## config.mk

```make
export PLATFORM = ihp-sg13g2
export DESIGN_NAME = clarvi_writeback
export DESIGN_NICKNAME = d
export VERILOG_FILES = /design/src/rtl/clarvi_writeback_pkg.sv /design/src/rtl/clarvi_load_align.sv /design/src/rtl/clarvi_writeback.sv
export SDC_FILE = /design/constraint.sdc
export NUM_CORES = 1
export LEC_CHECK = 0
export ABC_AREA = 1
export BUFFER_PORTS_ARGS = -buffer_cell sg13g2_buf_2
export CORE_MARGIN = 24
export CORE_UTILIZATION = 59
export CTS_BUF_LIST = sg13g2_buf_16
export DETAILED_ROUTE_END_ITERATION = 7
export PLACE_DENSITY = 0.9
export SLEW_MARGIN = 5
export SYNTH_ARGS = -nofsm -noshare
export SYNTH_HDL_FRONTEND = slang
export SYNTH_SLANG_ARGS = --single-unit
export TNS_END_PERCENT = 1
```

## constraint.sdc

```tcl
create_clock -name clock -period 2.55 [get_ports clock]
set_input_delay 0.1275 -clock clock [delete_from_list [all_inputs] [get_ports clock]]
set_output_delay 0.1275 -clock clock [all_outputs]
set_load 0.005 [all_outputs]
```

## src/rtl/clarvi_writeback_pkg.sv

```systemverilog
// Shared writeback types: load funct3 encoding, register index and queue entries.
// Imported by clarvi_writeback and clarvi_load_align.
package clarvi_writeback_pkg;

   typedef logic [4:0] reg_idx_t;

   typedef enum logic [2:0] {
      F3_LB   = 3'b000,
      F3_LH   = 3'b001,
      F3_LW   = 3'b010,
      F3_LD   = 3'b011,
      F3_LBU  = 3'b100,
      F3_LHU  = 3'b101,
      F3_LWU  = 3'b110,
      F3_NONE = 3'b111
   } load_funct3_t;

   typedef struct packed {
      reg_idx_t     rd;
      load_funct3_t funct3;
      logic [2:0]   offset;
   } ldq_entry_t;

   typedef struct packed {
      reg_idx_t    rd;
      logic [63:0] data;
   } ex_entry_t;

   function automatic logic [31:0] rd_onehot(reg_idx_t r);
      return 32'd1 << r;
   endfunction

endpackage

```

## src/rtl/clarvi_load_align.sv

```systemverilog
// Load data alignment: picks the addressed lane out of the doubleword and
// sign/zero-extends it according to the load type.
module clarvi_load_align
   import clarvi_writeback_pkg::*;
(
   input  load_funct3_t funct3,
   input  logic [2:0]   offset,
   input  logic [63:0]  rdata,
   output logic [63:0]  data
);

   logic [2:0]  off;
   logic [63:0] lane;

   always_comb begin
      // low address bits below the access size are ignored
      unique case (funct3[1:0])
         2'b00:   off = offset;
         2'b01:   off = {offset[2:1], 1'b0};
         2'b10:   off = {offset[2], 2'b00};
         default: off = 3'b000;
      endcase
      lane = rdata >> {off, 3'b000};
      unique case (funct3)
         F3_LB:   data = {{56{lane[7]}}, lane[7:0]};
         F3_LH:   data = {{48{lane[15]}}, lane[15:0]};
         F3_LW:   data = {{32{lane[31]}}, lane[31:0]};
         F3_LD:   data = lane;
         F3_LBU:  data = {56'd0, lane[7:0]};
         F3_LHU:  data = {48'd0, lane[15:0]};
         F3_LWU:  data = {32'd0, lane[31:0]};
         default: data = '0;
      endcase
   end

endmodule

```

## src/rtl/clarvi_writeback.sv

```systemverilog
// Writeback stage: merges execute results and load responses onto one port.
// CLARVI_WB_BYPASS_EN: empty-FIFO execute results skip the FIFO (1-cycle latency).
module clarvi_writeback
   import clarvi_writeback_pkg::*;
#(
   parameter int EX_FIFO_DEPTH = 2,
   parameter int LDQ_DEPTH     = 4
) (
   input  logic        clock,
   input  logic        reset_n,
   input  logic        ex_valid,
   output logic        ex_ready,
   input  logic [4:0]  ex_rd,
   input  logic [63:0] ex_data,
   input  logic        ld_issue,
   output logic        ld_issue_ready,
   input  logic [4:0]  ld_rd,
   input  logic [2:0]  ld_funct3,
   input  logic [2:0]  ld_offset,
   input  logic        mem_rvalid,
   input  logic [63:0] mem_rdata,
   output logic [4:0]  write_register,
   output logic [63:0] data_in,
   output logic        write_enable,
   output logic [31:0] rd_busy
);

   localparam int EW = $clog2(EX_FIFO_DEPTH);
   localparam int LW = $clog2(LDQ_DEPTH);
   localparam logic [EW:0] EX_FULL = (EW+1)'(EX_FIFO_DEPTH);
   localparam logic [LW:0] LD_FULL = (LW+1)'(LDQ_DEPTH);

   ldq_entry_t    ldq [LDQ_DEPTH];
   logic [LW-1:0] ldq_head;
   logic [LW-1:0] ldq_tail;
   logic [LW:0]   ldq_cnt;

   ex_entry_t     exf [EX_FIFO_DEPTH];
   logic [EW-1:0] exf_head;
   logic [EW-1:0] exf_tail;
   logic [EW:0]   exf_cnt;

   logic        ex_acc;
   logic        ld_push;
   logic        ld_pop;
   logic        exf_push;
   logic        exf_pop;
   logic        bypass;
   logic        sel_valid;
   reg_idx_t    sel_rd;
   logic [63:0] sel_data;
   logic [63:0] ld_data;
   ldq_entry_t  ld_head;

   assign ex_ready       = exf_cnt != EX_FULL;
   assign ld_issue_ready = ldq_cnt != LD_FULL;
   assign ld_head        = ldq[ldq_head];

   clarvi_load_align u_align (
      .funct3 (ld_head.funct3),
      .offset (ld_head.offset),
      .rdata  (mem_rdata),
      .data   (ld_data)
   );

   always_comb begin
      ex_acc  = ex_valid && ex_ready;
      ld_push = ld_issue && ld_issue_ready;
      // a response with nothing queued is spurious and dropped
      ld_pop  = mem_rvalid && (ldq_cnt != '0);
      exf_pop = !ld_pop && (exf_cnt != '0);
`ifdef CLARVI_WB_BYPASS_EN
      bypass  = !ld_pop && (exf_cnt == '0) && ex_acc;
`else
      bypass  = 1'b0;
`endif
      exf_push  = ex_acc && !bypass;
      sel_valid = 1'b0;
      sel_rd    = '0;
      sel_data  = '0;
      unique case (1'b1)
         ld_pop: begin
            sel_valid = 1'b1;
            sel_rd    = ld_head.rd;
            sel_data  = ld_data;
         end
         exf_pop: begin
            sel_valid = 1'b1;
            sel_rd    = exf[exf_head].rd;
            sel_data  = exf[exf_head].data;
         end
         bypass: begin
            sel_valid = 1'b1;
            sel_rd    = ex_rd;
            sel_data  = ex_data;
         end
         default: ;
      endcase
   end

   always_comb begin
      rd_busy = '0;
      for (int k = 0; k < LDQ_DEPTH; k++) begin
         if (k < int'(ldq_cnt))
            rd_busy = rd_busy | rd_onehot(ldq[ldq_head + LW'(k)].rd);
      end
      rd_busy[0] = 1'b0;
   end

   always_ff @(posedge clock) begin
      if (ld_push)
         ldq[ldq_tail] <= '{rd: ld_rd,
                            funct3: load_funct3_t'(ld_funct3),
                            offset: ld_offset};
      if (exf_push)
         exf[exf_tail] <= '{rd: ex_rd, data: ex_data};
   end

   always_ff @(posedge clock or negedge reset_n) begin
      if (!reset_n) begin
         ldq_head       <= '0;
         ldq_tail       <= '0;
         ldq_cnt        <= '0;
         exf_head       <= '0;
         exf_tail       <= '0;
         exf_cnt        <= '0;
         write_enable   <= 1'b0;
         write_register <= '0;
         data_in        <= '0;
      end else begin
         if (ld_push) ldq_tail <= ldq_tail + LW'(1);
         if (ld_pop)  ldq_head <= ldq_head + LW'(1);
         ldq_cnt <= ldq_cnt + (LW+1)'(ld_push) - (LW+1)'(ld_pop);
         if (exf_push) exf_tail <= exf_tail + EW'(1);
         if (exf_pop)  exf_head <= exf_head + EW'(1);
         exf_cnt <= exf_cnt + (EW+1)'(exf_push) - (EW+1)'(exf_pop);
         write_enable   <= sel_valid && (sel_rd != '0);
         write_register <= sel_rd;
         data_in        <= sel_data;
      end
   end

endmodule

```

==> results, run 1 <==
- The first-pass iteration count of the detailed router is 5.
- The total wire length after detailed routing is about 74000 um.
- Synthesis handed over a netlist of 2082 instances.
- The post-synthesis average cell area is 13.7 um^2.
- Cells with a size suffix above 1 make up 13.5% of the layout.
- Summed over all nets, wire length on Metal4 after detailed routing comes to slightly below 8000 um.
- The starting utilization of the core area is 60.2%.
- 0 antenna diodes ended up in the layout.
- The predominant post-synthesis flop cell is sg13g2_dfrbpq_1.
- After synthesis, the cell types taking the most area are sg13g2_dfrbpq_1, sg13g2_nand2_1, sg13g2_o21ai_1.
- In the final layout, the multi-input gates occupy ~13000 um^2.
- The final layout net count is 2755.
- Counting the fill cells in the layout gives 2192.
- Entering global routing, the biggest net connects 9 pins.
- The total global routing track utilization is 13.1%.
- The average wire per cell in the routed design is 28.5 um.
- The max-fanout violation count is 0.
- The transition time of the tightest slew-check pin is 410 ps.
- The root buffer selected by CTS is sg13g2_buf_16.
- The routability-driven placement congestion ratio is approximately 0.62.
- STA classifies the critical path startpoint as a flip-flop.
- The most numerous cell type found on the critical path is sg13g2_buf_2.
- The register area share after synthesis is 45.2%.
- The worst-case headroom to the max-slew limit is 83.6%.
- The final clock period utilization by the worst path is between 90 and 100%.
- In this run, the number of DRC markers left after iteration 0 of detailed routing was 1338.
- The highest routed metal layer is Metal5.
- The clock drives approximately 260 sinks.
- The floorplan has 57 rows.
- The clock tree from TritonCTS is built.
- In the final routing, the length of wire on Metal2 measures 36900 um.
- The run finished with clean final reports.
- The number of buffers on the longest clock path is 3.
- The maximum fanout along the worst path is 7.
- On the critical path, the stage with the largest delay is an instance of sg13g2_dfrbpq_2.
- The worst setup path is captured at an output pin.
- In the post-route analysis, the smallest setup slack over all paths is 137 ps.
- The clock network latency to the later pin of the worst-skew pair is 260 ps.
- At the placement stage, the worst setup path has a slack of 187 ps.
- The count of port buffers added during placement is 251.
- Summing the areas of all compound-gate instances in the mapped netlist gives 15.4% of the synthesized area.
- The final count of hold timing violations is 0.
- Registers take 12900 um^2.
- The synthesized netlist occupies a cell area of roughly 29000 um^2.
- Excluding fillers, the count of instances in the completed layout stands at 2612.
- The netlist uses 33 different library cells.
- The wire length of the first global-routing pass is 110000 um.
- The path class of the tightest hold or removal check is primary input to flip-flop.
- Across all layers, the routed design uses 16306 vias.
- The tightest hold path in the finished design has a slack of around 53 ps.
- In this run, synthesis produced a sequential element count of 263.
- In the synthesized netlist, mux cells make up 0.191% of the area.
- The shortest clock period the worst path allows after layout is between 2000 and 2500 ps.
- The flow inserted 0 tap cells.
- The core area is 47400 um^2.
- The count of warnings emitted by yosys is 1.
- The via count of the first global-routing pass was 15404.
- The initial antenna violation count is 0.
- Compared with the post-synthesis result, the final layout area differs by 19.3%.
- The clock buffer count from CTS is 42.
- After Yosys synthesis, XOR and XNOR cells account for less than 1% of the synthesized area.
- Grouping stages by cell kind, the critical path spends the most delay in buffers and inverters.
- The sum of negative setup slack is 0 ps.
- The clock tree synthesis step divided the H-tree into 3 levels.
- The worst path arrival time is 2290 ps.
- The number of placed cells counting well taps is between 2000 and 3000.
- In this run the remaining antenna-violating nets after routing total 0.
- The total overflow reported by the global router is 0.
- Timing would allow up to 0.414 GHz.
- The die area is 71700 um^2.
- The routed design uses 29200 um of Metal3 wire.
- The number of max-slew violations in the final report is 0.
- The die is 268 um tall.
- The number of ports placed on the die boundary is 253.
- Across all register-to-register paths, the minimum setup slack is 140 ps.
- The post-CTS clock slew at the launch and capture registers of the worst setup and hold paths is approximately 30 ps.
- The die width is 268 um.
- Setup violations remaining at the end of the flow were counted as 0.
- The DRC violation count after routing is 0.
- The most area-hungry cell type in the Yosys netlist is sg13g2_dfrbpq_1.
- The signal on the critical path passes through buf_2 -> buf_2 -> buf_2 -> buf_1 -> buf_1 -> nand2_1 -> o21ai_1 -> nor2_1 -> a21o_1 -> buf_1 -> nand2_1 -> nor2_1 -> or4_1 -> buf_2.
- The synthesized design devotes to its leading area cell type 45.2% of total area.
- The worst setup skew after layout is 6.72 ps.
- The classification of the worst setup path is flip-flop to output pin.
- The critical path contains buffers and inverters numbering 7 combined.
- The number of max-cap violations is 0.
- After Yosys synthesis, and, or, nand and nor cells account for 28.1% of the synthesized area.
- At the worst endpoint, the required time is 2420 ps.
- After synthesis, the largest family of logic cells by area is simple AND/OR/NAND/NOR gates.
- After detailed routing, the number of vias per cell comes to 6.24.
- The highest cell delay on the worst timing path is 250 ps.
- The post-detailed-placement half-perimeter wirelength is around 60000 um.
[final cells by class]
class                           count  area share, %
Sequential cell                   263           37.9
Timing Repair Buffer              469           11.4
Clock inverter                      1         0.0160
Multi-Input combinational cell   1465           37.2
Clock buffer                       49           6.54
Tie cell                          183           3.91
Inverter                          182           3.04
[synthesized netlist by cell type (all sizes together) (2+ instances only)]
library cell  number
or4               16
mux2               3
xor2               3
buf              170
nand3b             3
inv              182
nand4             38
a21o              11
nand2b           110
nand3            106
nand2            482
nor2             130
nor3               9
a22oi             20
xnor2             11
a21oi            125
o21ai            317
nor2b             79
dfrbpq           263
and2               2
[final timing paths]
check	startpoint	end	cells after the start
setup / recovery	ldq_head[0]$_DFFE_PN0P_	rd_busy[1]	14
hold / removal	ex_data[21]	exf[1][21]$_DFFE_PP_	3
setup reg to reg	ldq_head[0]$_DFFE_PN0P_	data_in[51]$_DFF_PN0_	16
max in group asynchronous	reset_n	ldq_cnt[1]$_DFF_PN0_	4
hold reg to reg	exf[0][48]$_DFFE_PP_	exf[0][48]$_DFFE_PP_	2
min in group asynchronous	reset_n	data_in[19]$_DFF_PN0_	1
[metrics by stage]
step | instance area [um^2] | util (%)
after floorplan | 29800 | -
after global placement | 31700 | 67.0
after detailed placement | 31800 | 67.0
after CTS | 34000 | 71.8
after global routing | 34000 | 71.8
final | 34000 | 71.8
[per-layer routing]
layer / GRT usage, % / vias to the layer above
Metal2: 34.1 / 7474
Metal4: 2.28 / 30
Metal3: 18.1 / 996
Metal5: 0 / -
Metal1: - / 7806
[sequential cells by signal, indices dropped and copies added, names as in the netlist]
signal          flops
ldq_cnt             3
data_in            64
ldq                44
exf               138
exf_head            1
write_register      5
ldq_head            2
exf_cnt             2
ldq_tail            2
exf_tail            1
write_enable        1
[worst reg2reg max path: cells and delay by family, from the launching register on]
family	cells	stage delay, ps
DFF	1	250
buffers and inverters	5	840
and+or+nand+nor	11	1190
[what timing repair did]
| item | 4_1_cts | 5_1_grt |
|---|---|---|
| pin swaps | 0 | 1 |
| setup endpoints to repair | 18 | 29 |
| setup buffers | 0 | 2 |
| hold buffers | 0 | 0 |
| gates cloned | 0 | 0 |
| gates resized for setup | 4 | 3 |
[cell usage in the layout, fill, tap and decap left out, drive strengths merged]
master  instances
xnor2          11
xor2            3
tielo           1
nor2b          79
and2            2
a21o           11
nand2         482
nor2          130
or4            16
o21ai         317
nand3         106
mux2            3
nor3            9
inv           183
tiehi         182
nand3b          3
nand4          38
buf           518
a22oi          20
dfrbpq        263
a21oi         125
nand2b        110
[cells by family (layout without fill, tap and decap cells)]
group,after synthesis,count (layout)
AO/OA/AOI/OAI,473,473
XOR/XNOR,14,14
buffers and inverters,352,701
flip-flops,263,263
AND/OR/NAND/NOR,975,975
multiplexers,3,3
other,2,183
Power of run 1 is left out: the tool's default activity adds up to more than one toggle a clock period on the data nets, which glitch-free logic cannot reach.
==> inputs of run 2 (changes only) <==
--- a/config.mk
+++ b/config.mk
@@ -12,6 +12,8 @@
 export CTS_BUF_LIST = sg13g2_buf_16
 export DETAILED_ROUTE_END_ITERATION = 7
 export PLACE_DENSITY = 0.9
+export RECOVER_POWER = 25
+export SETUP_SLACK_MARGIN = 0.4
 export SLEW_MARGIN = 5
 export SYNTH_ARGS = -nofsm -noshare
 export SYNTH_HDL_FRONTEND = slang
==> run 2 against run 1 <==
  * Worst hold slack lost 0.63 ps
  * First-iteration DRC count grew 6.4%
  * Design area grew 0.90%
  * Sequential share of layout area shrank 0.33 points
  * Register-to-register slack gained 230 ps
  * Count of clock-buffer cells in the layout is the same
  * Largest cell class unchanged
==> results, run 2 (synthesis results as in run 1) <==
- The run finished with clean final reports.
- The core area is 47400 um^2.
- The number of well-tap cells placed is 0.
- The number of cells on the worst reg-to-reg path is 17.
- The most common cell type on the critical path is sg13g2_nand3_1.
- For this run the aggregate overflow at the end of global routing stands at 0.
- Static timing analysis puts the maximum clock frequency at about 0.46 GHz.
- The maximum fanout along the worst path is 8.
- The kind of cell adding the most delay to the critical path is simple AND/OR/NAND/NOR gates.
- The via count of the first global-routing pass is between 15000 and 20000.
- For this run, the slowest stage of the critical path takes 210 ps.
- The top cell types in the final layout, fill and taps aside, are sg13g2_nand2_1, sg13g2_o21ai_1, sg13g2_dfrbpq_1.
- The fraction of layout cells with a size suffix above 1 is 13.7%.
- Entering global routing, the biggest net connects 9 pins.
- The transition time of the tightest slew-check pin is 425 ps.
- In this run the worst hold path is classified as primary input to flip-flop.
- The most critical setup path has its startpoint at ldq_head[0]$_DFFE_PN0P_.
- The first global-routing pass estimated 111000 um of wire.
- The H-tree generated during clock tree synthesis spans 3 levels.
- The clock network latency to the later pin of the worst-skew pair is 260 ps.
- In the routed layout, each cell is associated on average with a via count of 6.28.
- Buffers inserted during clock tree synthesis total between 40 and 50.
- The final count of hold timing violations is 0.
- Setup repair after global routing could not meet its margin everywhere.
- The worst path arrival time is between 2000 and 2500 ps.
- The initial utilization of the core area, before any placement, comes to between 60% and 70%.
- The number of max-cap violations is 0.
- The final clock period utilization by the worst path is 85.8%.
- The clock period could shrink to between 2000 and 2500 ps.
- The number of clock sinks is 263.
- TritonCTS built the clock tree.
- Leaving out fill and tap cells, the most frequent cell in the layout is sg13g2_nand2_1.
- For this design the top-level I/O count stands at about 250.
- The tree is rooted in a sg13g2_buf_16.
- The area growth from synthesis to layout is 20.3%.
- In the final layout, the registers with the most flip-flops are exf x138, data_in x64, ldq x44.
- The worst setup path is of the flip-flop to flip-flop kind.
- Together, buffers and inverters on the worst path number 6.
- STA classifies the critical path endpoint as a flip-flop.
- The pre-antenna-repair detailed-routing pass consisted of 5 iterations.
- Dividing the detail-routed wire length by the instance count gives about 29 um.
- For the final routed database, the setup TNS stands at 0 ps.
- The launching element type of the critical path is a flip-flop.
- The worst pin sits at a relative slew slack of 83.1%.
- For this block, the routed nets add up to 75300 um of wire.
- The detailed router placed about 17000 vias in this run.
- The die width is 268 um.
- For hold timing, the worst endpoint is exf[1][21]$_DFFE_PP_.
- The worst setup skew after layout is ~6.2 ps.
- In this run the critical register-to-register path is captured at data_in[51]$_DFF_PN0_.
- The post-detailed-placement half-perimeter wirelength is 59200 um.
- The final layout net count is 2779.
- The die area is 71700 um^2.
- The floorplan step set the die height to 268 um.
- Ranked by flip-flop count, first place goes to exf.
- The final count of negative-setup-slack endpoints is 0.
- In this run the remaining antenna-violating nets after routing total 0.
- The max-fanout violation count came to 0.
- Walking the worst path, the cells encountered are buf_8 -> inv_8 -> nand2b_1 -> nand3_1 -> nand2_2 -> nor2_2 -> buf_2 -> nand3_1 -> nand3_1 -> nand3_1 -> nand3_1 -> buf_2 -> buf_1 -> buf_2 -> nand4_1 -> nand2_1 -> nand2_1.
- The number of hold buffers added after CTS was 0.
- The number of flip-flops under the largest register name is 138.
- The routability-driven placement congestion ratio is 0.622.
- The initial antenna violation count came to 0.
- The total global routing track utilization is about an eighth.
- Clock-pin slew was measured on the worst setup and hold paths at approximately 30 ps.
- The initialized floorplan defines 57 standard-cell rows.
- The longest clock path from root to sink contains 3 buffers.
- The worst reg2reg path startpoint is ldq_head[0]$_DFFE_PN0P_.
- The worst-case register-to-register setup slack is approximately 360 ps.
- The hold path startpoint is ex_data[21].
- The repair_antennas step left the layout with diodes totalling 0.
- The standard cell with the maximum stage delay on the critical path is sg13g2_dfrbpq_2.
- The number of max-slew violations in the final report came to 0.
- The cell depth of the worst hold path is 3.
- At the worst endpoint, the required time is 2690 ps.
- The initial detailed-routing violation count is 1424.
- The count of port buffers added during placement is 251.
- The DRC violation count after routing is 0.
run 2: final cells by class:
type / instances / area (um^2)
Inverter: 182 / 1040
Tie cell: 183 / 1330
Multi-Input combinational cell: 1465 / 12700
Clock inverter: 1 / 5.44
Sequential cell: 263 / 12900
Fill cell: 2185 / 13100
Timing Repair Buffer: 493 / 4090
Clock buffer: 49 / 2220
run 2: timing repair:
item | 4_1_cts | 5_1_grt
setup buffers | 12 | 14
pin swaps | 4 | 12
setup endpoints to repair | 80 | 83
gates resized for setup | 21 | 45
run 2: per-stage QoR:
stage / instances / hold WS (ps) / cell area (um^2) / worst slack [ps] / util [%]
detailed placement: 2560 / 279 / 31800 / 187 / 67.0
global placement: 2558 / 271 / 31700 / 298 / 67.0
floorplan: 2263 / 225 / 29800 / 911 / -
finish: 2636 / 52.6 / 34300 / 362 / 72.4
CTS: 2622 / 20.2 / 34200 / 383 / 72.1
global route: 2636 / 25.7 / 34300 / 295 / 72.4
run 2: worst max path at each step:
| stage | to | slack (ps) | depth (start not counted) |
|---|---|---|---|
| final | data_in[51]$_DFF_PN0_ | 360 | 17 |
| after detailed placement | rd_busy[20] | 190 | 14 |
| after global placement | rd_busy[18] | 300 | 14 |
| after global routing | data_in[51]$_DFF_PN0_ | 300 | 17 |
| after CTS | rd_busy[14] | 380 | 15 |
| after floorplan | data_in[31]$_DFF_PN0_ | 910 | 19 |
run 2: metal layers:
metal   vias to the layer above  wire length, um  global-route usage [%]
Metal1                     7849                -                       -
Metal5                        -              156                       0
Metal3                     1148            29500                    18.2
Metal2                     7516            37000                    34.2
Metal4                       40             8640                    2.29
run 2: tightest hold or removal path, stage by stage:
cell and delay [ps]:
sg13g2_buf_2 60, sg13g2_inv_1 40, sg13g2_o21ai_1 60
Power of run 2 is left out for the same reason.
==> inputs of run 3 (changes only) <==
==> constraint.sdc (replaced) <==
create_clock -name clock -period 2.74 [get_ports clock]
set_input_delay 0.137 -clock clock [delete_from_list [all_inputs] [get_ports clock]]
set_output_delay 0.137 -clock clock [all_outputs]
set_load 0.005 [all_outputs]
==> run 3 against run 2 <==
  * Sequential share of layout area up 0.29 points
  * Non-clock buffer count down 12
  * Utilization down 0.55 points
  * Worst setup slack better by 160 ps
  * Critical path type unchanged
  * Highest routed layer unchanged
==> results, run 3 (synthesis results as in run 1) <==
- Once layout is complete, the cells apart from fillers number roughly 2600.
- The worst hold path belongs to the class primary input to flip-flop.
- CTS saw roughly 260 sinks.
- The Metal2 wire length is between 30000 and 40000 um.
- Together, buffers and inverters on the worst path number 6.
- The first detailed-routing pass ran for 5 iterations.
- The library cell used most frequently in the layout, excluding fill and tap cells, is sg13g2_nand2_1.
- The Metal3 demand-to-capacity share in global routing is 18.5%.
- TritonCTS built the clock tree.
- The classification of the worst setup path is flip-flop to flip-flop.
- Clock-pin slew was measured on the worst setup and hold paths at 30 ps.
- The fmax is 0.451 GHz.
- The worst-case headroom to the max-slew limit is 81.0%.
- Detailed routing placed a total of 29400 um of wire on Metal3.
- STA puts the critical path data required time at 2880 ps.
- exf holds more flip-flops than any other register.
- Adding up every negative setup slack in the final design gives 0 ps.
- The initial antenna violation count came to 0.
- The remaining number of nets flagged by the antenna check after routing is 0.
- The average wire per cell in the routed design is 28.7 um.
- The path with the worst hold slack has its endpoint at exf[0][30]$_DFFE_PP_.
- After detailed placement, the design holds a cell count of 2555.
- Final hold analysis gives a worst-case slack of 68.8 ps.
- The worst setup path is captured at a flip-flop.
- Along the worst path, the maximum fanout reaches 8.
- In this run the critical register-to-register path is launched from ldq_head[0]$_DFFE_PN0P_.
- The most common cell type on the critical path is sg13g2_nand2_2.
- The number of max-cap violations is 0.
- Global routing consumed, on the Metal4 layer, 1.93% of the routing resources.
- At the pin with the least slew margin, the transition time is 477 ps.
- Summed over all layers, the routed wires come to 75200 um.
- The final clock period utilization by the worst path is 81.0%.
- The die area is 71700 um^2.
- Wire segments on Metal4 add up to 8200 um in the final route.
- The number of hold buffers added after CTS was 0.
- Of the cells placed in the final design, the portion with a size suffix greater than 1 is 12.2%.
- The routability-driven placement congestion ratio is between 0.6 and 0.7.
- The kind of cell adding the most delay to the critical path is simple AND/OR/NAND/NOR gates.
- The final count of hold timing violations was 0.
- The flow ran to the end, and the final reports show no timing, DRC or antenna violations.
- Setup repair after global routing could not meet its margin everywhere.
- The number of stages on the worst setup path is 19.
- The worst path arrival time is 2360 ps.
- For this design the top-level I/O count stands at between 200 and 300.
- The floorplan has 57 rows.
- The hold path startpoint is ex_data[30].
- The first global-routing pass estimated 111000 um of wire.
- The die is approximately 270 um wide.
- The launching element type of the critical path is a flip-flop.
- The maximum level of the CTS H-tree is 3.
- The number of max-slew violations in the final report is 0.
- The die is 268 um tall.
- In the routed layout, each cell is associated on average with a via count of between 6 and 7.
- The number of well-tap cells placed is 0.
- The global routing Metal2 resource utilization is roughly a third.
- The via count of the first global-routing pass came to 15391.
- The smallest clock period supported by the final layout is computed as about 2200 ps.
- The cell depth of the worst hold path is 3.
- The most crowded layer after global routing is Metal2.
- The starting utilization of the core area is between 60% and 70%.
- The DRC violation count after routing is 0.
- The top cell types in the final layout, fill and taps aside, are sg13g2_nand2_1, sg13g2_o21ai_1, sg13g2_buf_1.
- Between clock sinks in the finished design, the worst skew comes to 9.45 ps.
- The root buffer selected by CTS is sg13g2_buf_16.
- The total global routing track utilization is 13.3%.
- The highest cell delay on the worst timing path is around 220 ps.
- The worst register-to-register path ends at data_in[38]$_DFF_PN0_.
- In the final layout, the registers with the most flip-flops are exf x138, data_in x64, ldq x44.
- In this run the deepest clock path goes through 3 buffers.
- The total overflow reported by the global router is 0.
- The final layout net count is 2767.
- The total vias in the final route is 16294.
- The largest net degree at the start of global routing is 9.
- The clock network latency to the later pin of the worst-skew pair is 260 ps.
- The max-fanout violation count was 0.
- The standard cell with the maximum stage delay on the critical path is sg13g2_dfrbpq_2.
- Traced cell by cell, the critical path runs through inv_8 -> buf_1 -> nand2_1 -> nand3_1 -> nand2_2 -> nor2_2 -> buf_1 -> nand3_1 -> nand2_2 -> nand2_2 -> nand2_2 -> nand2_2 -> nand3_1 -> buf_4 -> buf_1 -> buf_1 -> nand4_1 -> nand2_1 -> nand2_1.
- The worst-case register-to-register setup slack is ~520 ps.
- The count of port buffers added during placement is 251.
- The launch point of the critical path is ldq_head[0]$_DFFE_PN0P_.
- The number of flip-flops under the largest register name is about 140.
- The area growth from synthesis to layout is 19.4%.
- The core area is about 47000 um^2.
- The final count of negative-setup-slack endpoints is 0.
- The number of antenna repair diodes is 0.
- In this run, the number of DRC markers left after iteration 0 of detailed routing was 1550.
- After legalization and detailed placement, the total HPWL measured 59400 um.
- TritonCTS created 42 clock buffers.
- The worst register-to-register path has a depth of 19.
-- run 3: cell count changes in the layout (fill, tap and decap cells not counted) --
| cell | before | now |
|---|---|---|
| sg13g2_a21o_2 | 2 | 1 |
| sg13g2_buf_1 | 254 | 266 |
| sg13g2_a21o_1 | 9 | 10 |
| sg13g2_buf_8 | 3 | 0 |
| sg13g2_nand2_1 | 442 | 456 |
| sg13g2_buf_4 | 7 | 2 |
| sg13g2_buf_2 | 229 | 213 |
| sg13g2_nand2_2 | 40 | 26 |
| sg13g2_nor2_1 | 121 | 123 |
| sg13g2_nor2_2 | 9 | 7 |
-- run 3: area by class of cell --
class / count / area [um^2]
Multi-Input combinational cell: 1465 / 12700
Tie cell: 183 / 1330
Clock buffer: 49 / 2220
Sequential cell: 263 / 12900
Clock inverter: 1 / 5.44
Fill cell: 2178 / 13300
Inverter: 182 / 1040
Timing Repair Buffer: 481 / 3890
-- run 3: worst max-delay path by stage --
stage,to,slack (ps)
floorplan,data_in[31]$_DFF_PN0_,1100
finish,data_in[38]$_DFF_PN0_,520
global route,data_in[38]$_DFF_PN0_,350
CTS,rd_busy[23],380
detailed placement,data_in[27]$_DFF_PN0_,410
global placement,data_in[30]$_DFF_PN0_,540
-- run 3: per-stage QoR --
step	worst slack, ps	utilization (%)	cell area, um^2
after detailed placement	411	66.9	31700
after floorplan	1100	-	29800
after CTS	381	71.8	34000
final	520	71.9	34100
after global routing	350	71.9	34100
after global placement	542	66.9	31700
-- run 3: routing by layer --
metal | vias to the layer above | share of wire (%)
Metal1 | 7824 | -
Metal2 | 7400 | 50
Metal3 | 1038 | 39
Metal4 | 32 | 11
Metal5 | - | 0.27
-- run 3: repair_timing --
item,in CTS,in global routing
setup buffers,5,14
pin swaps,2,4
gates resized for setup,7,19
endpoints found under the setup margin,38,87
-- run 3: tightest hold or removal path, cell delays in order --
cell and delay [ps]:
sg13g2_buf_2 60, sg13g2_inv_1 40, sg13g2_o21ai_1 60
Power of run 3 is left out for the same reason.
